### src/rtl/dpram_arb.sv
// dpram_arb
// Round-robin front end that shares one dual-port RAM (registered read port,
// byte-strobed write port) between N requesters. Read and write sides are
// arbitrated independently, each with its own rotating priority pointer.
// Read responses come back one cycle after the grant, tagged one-hot to the
// winner. A write landing on the address being read in the same cycle is
// merged lane-by-lane into the response, so users see write-first behaviour.
//
// Ports
//   clk, rst              clock, synchronous active-high reset
//   rd_req/rd_addr        per-requester read request and address (i at [i*A+:A])
//   rd_gnt                combinational one-hot read grant
//   rsp_vld/rsp_data      registered one-hot response tag and shared data
//   wr_req/wr_addr/
//   wr_data/wr_strb       per-requester write request, address, data, lane strobes
//   wr_gnt                combinational one-hot write grant
//   ram_ren/ram_raddr     RAM read port drive; ram_rdata returns one cycle later
//   ram_wen/ram_waddr/
//   ram_wdata/ram_wstrb   RAM write port drive
module dpram_arb #(
    parameter int N = 2,
    parameter int A = 16,
    parameter int D = 32,
    parameter int S = 2
) (
    input  logic           clk,
    input  logic           rst,
    input  logic [N-1:0]   rd_req,
    input  logic [N*A-1:0] rd_addr,
    output logic [N-1:0]   rd_gnt,
    output logic [N-1:0]   rsp_vld,
    output logic [D-1:0]   rsp_data,
    input  logic [N-1:0]   wr_req,
    input  logic [N*A-1:0] wr_addr,
    input  logic [N*D-1:0] wr_data,
    input  logic [N*S-1:0] wr_strb,
    output logic [N-1:0]   wr_gnt,
    output logic           ram_ren,
    output logic [A-1:0]   ram_raddr,
    input  logic [D-1:0]   ram_rdata,
    output logic           ram_wen,
    output logic [A-1:0]   ram_waddr,
    output logic [D-1:0]   ram_wdata,
    output logic [S-1:0]   ram_wstrb
);

    localparam int PW = (N > 1) ? $clog2(N) : 1;
    localparam int E  = D / S;

    logic [PW-1:0]  r_rp;
    logic [PW-1:0]  r_wp;
    logic [N-1:0]   r_rsp_vld;
    logic           r_fwd_hit;
    logic [D-1:0]   r_fwd_wdata;
    logic [S-1:0]   r_fwd_wstrb;

    logic [2*N-1:0] w_rd_dbl;
    logic [N-1:0]   w_rd_rot;
    logic [N-1:0]   w_rd_pick;
    logic [2*N-1:0] w_rd_back;
    logic [N-1:0]   w_rd_gnt;
    logic [PW-1:0]  w_rd_idx;
    logic [PW-1:0]  w_rp_next;

    logic [2*N-1:0] w_wr_dbl;
    logic [N-1:0]   w_wr_rot;
    logic [N-1:0]   w_wr_pick;
    logic [2*N-1:0] w_wr_back;
    logic [N-1:0]   w_wr_gnt;
    logic [PW-1:0]  w_wr_idx;
    logic [PW-1:0]  w_wp_next;

    logic           w_ren;
    logic           w_wen;
    logic [A-1:0]   w_raddr;
    logic [A-1:0]   w_waddr;
    logic [D-1:0]   w_wdata;
    logic [S-1:0]   w_wstrb;
    logic           w_fwd;
    logic [D-1:0]   w_rsp_data;

    // Rotate requests so the pointer index sits at bit 0, isolate the lowest
    // set bit (first requester in scan order), then rotate the pick back.
    always_comb begin
        w_rd_dbl  = {rd_req, rd_req} >> r_rp;
        w_rd_rot  = w_rd_dbl[N-1:0];
        w_rd_pick = w_rd_rot & (~w_rd_rot + N'(1));
        w_rd_back = {w_rd_pick, w_rd_pick} << r_rp;
        w_rd_gnt  = rst ? '0 : w_rd_back[2*N-1:N];

        w_wr_dbl  = {wr_req, wr_req} >> r_wp;
        w_wr_rot  = w_wr_dbl[N-1:0];
        w_wr_pick = w_wr_rot & (~w_wr_rot + N'(1));
        w_wr_back = {w_wr_pick, w_wr_pick} << r_wp;
        w_wr_gnt  = rst ? '0 : w_wr_back[2*N-1:N];
    end

    // Port muxes default to requester 0 so idle outputs are deterministic.
    always_comb begin
        w_rd_idx = '0;
        w_raddr  = rd_addr[A-1:0];
        w_wr_idx = '0;
        w_waddr  = wr_addr[A-1:0];
        w_wdata  = wr_data[D-1:0];
        w_wstrb  = wr_strb[S-1:0];
        for (int unsigned i = 0; i < N; i++) begin
            if (w_rd_gnt[i]) begin
                w_rd_idx = PW'(i);
                w_raddr  = rd_addr[i*A +: A];
            end
            if (w_wr_gnt[i]) begin
                w_wr_idx = PW'(i);
                w_waddr  = wr_addr[i*A +: A];
                w_wdata  = wr_data[i*D +: D];
                w_wstrb  = wr_strb[i*S +: S];
            end
        end
        w_ren     = |w_rd_gnt;
        w_wen     = |w_wr_gnt;
        w_fwd     = w_ren & w_wen & (w_raddr == w_waddr);
        w_rp_next = (w_rd_idx == PW'(N-1)) ? '0 : w_rd_idx + PW'(1);
        w_wp_next = (w_wr_idx == PW'(N-1)) ? '0 : w_wr_idx + PW'(1);
    end

    always_ff @(posedge clk) begin
        if (rst) begin
            r_rp        <= '0;
            r_wp        <= '0;
            r_rsp_vld   <= '0;
            r_fwd_hit   <= 1'b0;
            r_fwd_wdata <= '0;
            r_fwd_wstrb <= '0;
        end else begin
            if (w_ren) begin
                r_rp <= w_rp_next;
            end
            if (w_wen) begin
                r_wp <= w_wp_next;
            end
            r_rsp_vld   <= w_rd_gnt;
            r_fwd_hit   <= w_fwd;
            r_fwd_wdata <= w_wdata;
            r_fwd_wstrb <= w_wstrb;
        end
    end

    // The RAM returns pre-write data on a same-address collision; patch in
    // only the lanes the colliding write actually strobed.
    always_comb begin
        w_rsp_data = ram_rdata;
        for (int unsigned l = 0; l < S; l++) begin
            if (r_fwd_hit && r_fwd_wstrb[l]) begin
                w_rsp_data[l*E +: E] = r_fwd_wdata[l*E +: E];
            end
        end
    end

    assign rd_gnt    = w_rd_gnt;
    assign wr_gnt    = w_wr_gnt;
    assign rsp_vld   = r_rsp_vld;
    assign rsp_data  = w_rsp_data;
    assign ram_ren   = w_ren;
    assign ram_raddr = w_raddr;
    assign ram_wen   = w_wen;
    assign ram_waddr = w_waddr;
    assign ram_wdata = w_wdata;
    assign ram_wstrb = w_wstrb;

endmodule

### config.mk
export PLATFORM = asap7
export DESIGN_NAME = dpram_arb
export DESIGN_NICKNAME = d
export VERILOG_FILES = /design/src/rtl/dpram_arb.sv
export SDC_FILE = /design/constraint.sdc
export NUM_CORES = 1
export LEC_CHECK = 0
export ABC_AREA = 1
export ABC_CLOCK_PERIOD_IN_PS = 260
export BUFFER_PORTS_ARGS = -buffer_cell BUFx2_ASAP7_75t_R
export CORE_UTILIZATION = 40
export CORNER = TC
export CTS_CLUSTER_DIAMETER = 8
export DETAILED_ROUTE_END_ITERATION = 7
export PLACE_DENSITY = 0.8
export REMOVE_ABC_BUFFERS = 1
export SETUP_SLACK_MARGIN = 2.0
export SKIP_LAST_GASP = 1
export SYNTH_ARGS = -nofsm -noshare
export SYNTH_HDL_FRONTEND = slang
export SYNTH_SLANG_ARGS = --single-unit
### constraint.sdc
# times in ps, capacitances in fF
create_clock -name clk -period 260 [get_ports clk]
set_clock_uncertainty 15 [all_clocks]
set_input_delay 13 -clock clk [delete_from_list [all_inputs] [get_ports clk]]
set_output_delay 13 -clock clk [all_outputs]
set_load 0.5 [all_outputs]
==> flow_metrics.py, run 1 <==
metrics = {
    "detailed_routing": {
        "dr_wl_m4_um": 297,
        "dr.pass1.iters": 3,
        "post_drt_wl_per_cell_um": 2.233,
        "highest_layer": "M5",
        "dr_total_vias": 6233,
        "drt_iter0_drc": 52,
        "drc_errors": 0,
        "routed_wl_mm": 2.175,
        "wl_m2_um": 637,
        "viasPerCell": 6.399,
        "antenna_left": 0,
        "dr_wl_m3_mm": 1.105,
    },
    "worst_setup_path": {
        "r2r_slack_ps": -35,
        "r2r-start": "r_wp",
        "critPathKind": "flop to primary output",
        "r2r-end": "r_fwd_hit",
        "rr_worst_depth": 9,
        "worst_setup_path_start_kind": "flop",
        "required_ps": 232,
        "end_kind": "primary output",
        "cp.arrival_ps": 276,
        "cp_max_fo": 5,
    },
    "final_layout": {
        "mostFrequentLayoutCells": "BUFx2 (297), BUFx3 (128), AO21x1 (72)",
        "fin_area_um2": 93.73,
        "final_common_cell": "BUFx2",
        "fin_nets": 1063,
        "area_growth_pct": 89.31,
        "drive_above_1_share_pct": 65.88,
        "n_antenna_cell": 0,
    },
    "power_and_ir_drop": {
        "p_leak_uw": 0.08838,
        "power_frac_seq_pct": 30.1,
        "p_sw_share_pct": 32.46,
        "power_uw": 655.6,
        "power.internal_uw": 442.7,
        "combPwrFrac_pct": 51.3,
        "irDropWorstVdd_uv": 5243,
        "power.density_nw_per_um2": 6994,
        "clockPowerShare_pct": 18.6,
        "switching_power_uw": 212.8,
    },
    "die": {
        "die_w_um": 13.13,
        "die-area_um2": 172.3,
        "fp.dieH_um": 13.13,
        "io_pins": 276,
        "rows": 40,
        "start_util_pct": 41.41,
        "coreArea_um2": 119.6,
    },
    "clock_tree": {
        "numCtsBuffers": 5,
        "clock_latency_ps": 57,
        "clockRootBuffer": "BUFx4",
        "cts_tree": "done",
        "clk_pin_slew_ps": 24,
        "clockBufferDepth": 2,
        "clock-sinks": 39,
        "cts_max_level": 2,
    },
    "timing": {
        "maxSlewHeadroom_pct": 66.63,
        "rsz0062_at_grt": "true",
        "drv_slew": 0,
        "hold_viol": 0,
        "worstMarginPinSlew_ps": 106.8,
        "finalCriticalPeriod_ps": 303.5,
        "fmax_mhz": 3295,
        "setup_viol": 102,
        "finalCritPeriodShare_pct": 116.7,
        "worst_slack_ps": -43.50,
    },
    "place": {
        "dpl.hpwl_mm": 1.354,
        "post_dp_cell_area_um2": 73.32,
        "numPortBuffers": 275,
        "gp_congestion": 0.5438,
    },
    "outcome": {
        "status": "complete, but fails checks",
        "violations": "setup timing",
    },
    "worst_hold_path": {
        "whs_path_depth": 4,
        "hp-class": "input pin to flop",
        "min-delay-start": "wr_req[1]",
        "min_to": "r_wp",
    },
    "grt": {
        "grt_max_degree": 39,
        "grt-ovfl-total": 0,
        "grt_pass1_wl_mm": 3.095,
        "grt.total_usage_pct": 13.77,
        "grt_pass1_vias": 6040,
    },
    "yosys": {
        "synth_cells": 457,
        "ys_ff_latch": 39,
        "syn_area_um2": 49.51,
        "ys_seq_area_share_pct": 22.97,
        "syn_area_per_cell_um2": 0.1083,
        "yosysUniqueCellTypes": 28,
        "ys_warn_count": 1,
    },
    "job": {
        "maxCapViolations": 0,
    },
}
[timing repair]
action,4_1_cts,5_1_grt
hold buffers,97,0
pin swaps,50,38
setup endpoints to repair,96,116
gates resized for setup,87,104
hold endpoints to repair,37,0
cloned,2,4
setup buffers,26,13
[routing by layer]
layer  global-route usage [%]  up-vias
M1                          -     2313
M2                      26.26     3106
M3                      29.91      675
M4                      5.311      139
M5                      5.172        0
M6                          0        0
M7                          0        -
[logic make-up (layout without fill, tap and decap cells)]
| kind of cell | Yosys count | count (layout) | share of synthesized area (%) |
|---|---|---|---|
| buffers and inverters | 96 | 533 | 12.07 |
| xor gates and xnor gates | 9 | 9 | 2.945 |
| DFF | 39 | 39 | 22.97 |
| AOI/OAI and AO/OA | 110 | 110 | 21.76 |
| and+or+nand+nor | 203 | 203 | 40.25 |
[power groups by stage]
stage | logic (uW) | clock network [uW] | registers, uW
floorplan | 126 | 0 | 200
global placement | 243 | 0 | 200
detailed placement | 245 | 0 | 200
CTS | 304 | 121 | 193
global route | 348 | 127 | 198
finish | 336 | 122 | 197
[state kept, by name, indices dropped and copies added (netlist names)]
| signal | flops |
|---|---|
| r_fwd_hit | 1 |
| r_fwd_wdata | 32 |
| r_fwd_wstrb | 2 |
| r_rp | 1 |
| r_wp | 1 |
| rsp_vld | 2 |
[through the flow]
step                utilization [%]  TNS [ps]  std cells  hold WS, ps  setup WS (ps)
floorplan                         -     -5045        424       0.5598         -140.8
global placement              61.33    -23.87        826        27.55         -23.87
detailed placement            61.33    -29.44        826        27.94         -29.44
CTS                           73.40     -2093        958       0.3920         -40.38
global route                  78.40     -3251        974        1.160         -52.38
finish                        78.40     -2468        974        2.481         -43.50
[worst max-delay path, stage by stage (launching register included)]
cell,delay (ps)
DFFHQNx1,67
NAND2x2,30
BUFx6f,29
BUFx6f,22
AND3x1,25
AO21x1,22
BUFx3,20
[synth_stat cells, drive strengths merged]
cell	instances	share of area [%]
AO21	75	13
INV	63	5.7
NOR2	53	9.8
NAND2	49	9.5
DFFHQN	39	23
AND3	38	6.7
AND2	37	6.5
BUF	33	6.4
OAI21	26	6.1
NAND3	20	6.5
XOR2	9	2.9
AOI22	4	1.2
OR3	3	0.53
OA211	2	0.47
OA21	2	0.41
OR2	2	0.35
AOI21	1	0.24
NOR3	1	0.32
[cell type report]
type	instances	area [um^2]
well taps	80	2.333
multi-input cells	322	36.46
flip-flops and latches	39	11.37
fillers	479	25.82
inverters	63	2.901
repair buffers	462	39.76
clock inverters	1	0.07290
clock buffers	7	0.8311
[worst max path at each step]
stage | from | cells past startpoint | slack (ps) | endpoint
after floorplan | r_wp | 8 | -141 | r_fwd_hit
after CTS | r_wp | 6 | -40 | ram_wdata[14]
final | r_wp | 6 | -44 | ram_wdata[21]
after global routing | r_wp | 7 | -52 | ram_waddr[3]
after global placement | r_wp | 8 | -24 | r_fwd_hit
after detailed placement | r_rp | 8 | -29 | r_fwd_hit
No activity file was read; power rests on OpenSTA's default activity.
==> inputs of run 2 (changes only) <==
==> config.mk (replaced) <==
export PLATFORM = asap7
export DESIGN_NAME = dpram_arb
export DESIGN_NICKNAME = d
export VERILOG_FILES = /design/src/rtl/dpram_arb.sv
export SDC_FILE = /design/constraint.sdc
export NUM_CORES = 1
export LEC_CHECK = 0
export ABC_CLOCK_PERIOD_IN_PS = 260
export BUFFER_PORTS_ARGS = -buffer_cell BUFx2_ASAP7_75t_R
export CORE_UTILIZATION = 39
export CORNER = TC
export CTS_CLUSTER_DIAMETER = 8
export DETAILED_ROUTE_END_ITERATION = 7
export PLACE_DENSITY = 0.79
export REMOVE_ABC_BUFFERS = 1
export SETUP_SLACK_MARGIN = 2.0
export SKIP_LAST_GASP = 1
export SLEW_MARGIN = 10
export SYNTH_ARGS = -nofsm -noshare
export SYNTH_HDL_FRONTEND = slang
export SYNTH_SLANG_ARGS = --single-unit
==> run 2 against run 1 <==
Against the previous run: the flow still finishes with violations (setup timing); via count decreased by 1.7%; synthesized area decreased by 0.85%; combinational power decreased by 8.0%; non-clock buffer count increased by 8; die area increased by 1.4%; flip-flop and latch count unchanged; critical endpoint is now ram_wdata[24].
==> flow_metrics.py, run 2 <==
metrics = {
    "worst_setup_path": {
        "path_buf_inv": 4,
        "crit_path_max_incr_delay_ps": 60,
        "cp.arrival_ps": 303,
        "r2r-end": "r_fwd_hit",
        "cp_max_fo": 8,
        "crit_top_cell": "AND2x4",
        "r2r-start": "r_wp",
        "crit_path_start": "r_wp",
        "critPathTopFamily": "simple AND/OR/NAND/NOR gates",
        "critPathKind": "flop to primary output",
        "end_kind": "primary output",
        "crit_chain": "AND2x4 > OR3x2 > INVx3 > BUFx6f > BUFx12f > AND2x4 > AO21x1 > BUFx3",
        "required_ps": 232,
        "slowest_stage": "DFFHQNx1",
        "rr_worst_depth": 7,
        "r2r_slack_ps": -62,
        "worst_setup_path_start_kind": "flop",
    },
    "place": {
        "numPortBuffers": 275,
        "gp_congestion": 0.5502,
        "dpl.hpwl_mm": 1.416,
        "post-place-ws_ps": -61.82,
        "placed_cells": 825,
    },
    "detailed_routing": {
        "drc_errors": 0,
        "viasPerCell": 6.422,
        "wl_m2_um": 621,
        "drt_iter0_drc": 50,
        "post_drt_wl_per_cell_um": 2.180,
        "routed_wl_mm": 2.080,
        "dr_wl_m3_mm": 1.032,
        "antenna_left": 0,
        "dr_total_vias": 6127,
        "dr.pass1.iters": 4,
        "dr_wl_m4_um": 267,
    },
    "yosys": {
        "yosysUniqueCellTypes": 33,
        "synthTopCellsByArea": "DFFHQNx1 (23%), AND2x2 (14%), AO21x1 (13%)",
        "synth_top_area_share_pct": 23.17,
        "synth_commonest_cells": "AND2x2 (78), AO21x1 (74), INVx1 (42)",
        "ys_ff_latch": 39,
        "ys_seq_area_share_pct": 23.17,
        "syn_area_per_cell_um2": 0.1147,
        "ys_warn_count": 1,
        "async_flop_share_pct": 0,
        "syn_area_um2": 49.09,
        "synth_top_cell_by_area": "DFFHQNx1",
        "synth.most_common_cell": "AND2x2",
        "synth_cells": 428,
        "ys.flop_type": "DFFHQNx1",
    },
    "final_layout": {
        "drive_above_1_share_pct": 74.77,
        "largest_reg_flops": 32,
        "area_growth_pct": 88.77,
        "n_antenna_cell": 0,
        "mostFrequentLayoutCells": "BUFx2 (287), BUFx3 (147), AO21x1 (74)",
        "regMostFlops": "r_fwd_wdata",
        "final_common_cell": "BUFx2",
        "final_cells": 954,
        "fin_nets": 1041,
    },
    "outcome": {
        "status": "complete, but fails checks",
        "violations": "setup timing",
    },
    "grt": {
        "grt_max_degree": 20,
        "grt.total_usage_pct": 12.92,
        "grt_pass1_vias": 5925,
        "grt_pass1_wl_mm": 2.900,
        "grt-ovfl-total": 0,
    },
    "die": {
        "die-area_um2": 174.7,
        "fp.dieH_um": 13.22,
        "rows": 41,
        "die_w_um": 13.22,
        "coreArea_um2": 123.7,
        "start_util_pct": 39.67,
        "io_pins": 276,
    },
    "timing": {
        "hold_viol": 0,
        "drv_slew": 0,
        "finalCriticalPeriod_ps": 331.2,
        "worstMarginPinSlew_ps": 68.15,
        "maxSlewHeadroom_pct": 78.70,
        "setup_viol": 109,
        "hold_slack_ps": 0.3927,
        "rsz0062_at_grt": "true",
        "fmax_mhz": 3019,
        "finalCritPeriodShare_pct": 127.4,
        "worst_slack_ps": -71.21,
    },
    "worst_hold_path": {
        "min-delay-start": "wr_data[12]",
        "min_to": "r_fwd_wdata[12]",
        "whs_path_depth": 4,
        "hp-class": "input pin to flop",
    },
    "clock_tree": {
        "clk_pin_slew_ps": 27,
        "clock-sinks": 39,
        "clockRootBuffer": "BUFx4",
        "cts_tree": "done",
        "clock_latency_ps": 57,
        "cts_max_level": 2,
        "numCtsBuffers": 5,
        "clockBufferDepth": 2,
    },
    "job": {
        "maxCapViolations": 0,
    },
    "power_and_ir_drop": {
        "irDropWorstVdd_uv": 4639,
        "p_leak_uw": 0.09164,
        "power_uw": 625.1,
        "power.density_nw_per_um2": 6745,
    },
}
-- run 2: cell types whose count changed in the layout (fill, tap and decap cells not counted), moves of 9 or more --
| cell | before | now |
|---|---|---|
| AND2x4 | 7 | 19 |
| AND3x1 | 38 | 1 |
| BUFx3 | 128 | 147 |
| BUFx2 | 297 | 287 |
| AO31x2 | 0 | 18 |
| NAND3x1 | 9 | 0 |
| AND2x2 | 28 | 62 |
| INVx1 | 56 | 41 |
| NOR2x1 | 17 | 2 |
| AND4x1 | 0 | 18 |
| NAND2x1 | 38 | 13 |
| OAI21x1 | 26 | 0 |
| NAND3x2 | 11 | 0 |
| OR4x1 | 0 | 19 |
-- run 2: tightest hold or removal path: stages --
cell	delay [ps]
BUFx2	15
BUFx2	18
AO21x1	23
AND2x2	20
-- run 2: timing repair --
item | in CTS | in global routing
hold endpoints to repair | 37 | 1
pin swaps | 31 | 33
setup endpoints to repair | 128 | 136
hold buffers | 77 | 1
cloned | 5 | 5
gates resized for setup | 56 | 111
setup buffers | 26 | 10
-- run 2: final cells by class --
type                       count  area (um^2)
clock buffer                   6       0.7144
clock inverter                 2       0.1750
fill                         501        31.07
inverter                      47        2.216
multi-input combinational    308        35.98
sequential                    39        11.37
tap                           82        2.391
timing repair buffer         470        39.82
-- run 2: metal layers --
| metal | vias up | track usage (%) | share of wire [%] |
|---|---|---|---|
| M6 | 4 | 0 | 0 |
| M2 | 3047 | 24.39 | 30 |
| M1 | 2337 | - | - |
| M5 | 4 | 6.279 | 7.6 |
| M7 | - | 0 | 0 |
| M4 | 153 | 4.859 | 13 |
| M3 | 582 | 27.61 | 50 |
-- run 2: worst max path at each step --
| stage | to | slack [ps] | depth (start not counted) |
|---|---|---|---|
| finish | ram_wdata[24] | -71 | 8 |
| global route | ram_wdata[24] | -80 | 8 |
| CTS | ram_wdata[12] | -62 | 8 |
| detailed placement | r_fwd_hit | -62 | 6 |
| global placement | r_fwd_hit | -57 | 7 |
| floorplan | r_fwd_hit | -163 | 7 |
-- run 2: stage by stage --
step	cell area (um^2)	setup TNS [ps]	util, %
after global placement	75.70	-2618	61.18
after floorplan	45.82	-6687	-
after CTS	86.65	-3571	70.02
final	92.67	-4286	74.89
after detailed placement	75.70	-2985	61.18
after global routing	92.67	-5146	74.89
-- run 2: power by group --
group / switching (uW) / internal, uW / total (uW) / leakage (uW)
sequential: 8.93 / 188 / 196 / 0.00886
clock: 64.4 / 55.0 / 119 / 0.00111
combinational: 117 / 192 / 309 / 0.0817
-- run 2: logic make-up (layout without fill, tap and decap cells) --
logic type	count (synthesis)	in the layout	share of synthesized area (%)
XOR/XNOR	5	5	1.634
buffers and inverters	84	525	11.08
flip-flops	39	39	23.17
AO/OA/AOI/OAI	122	122	30.29
AND/OR/NAND/NOR	178	181	33.83
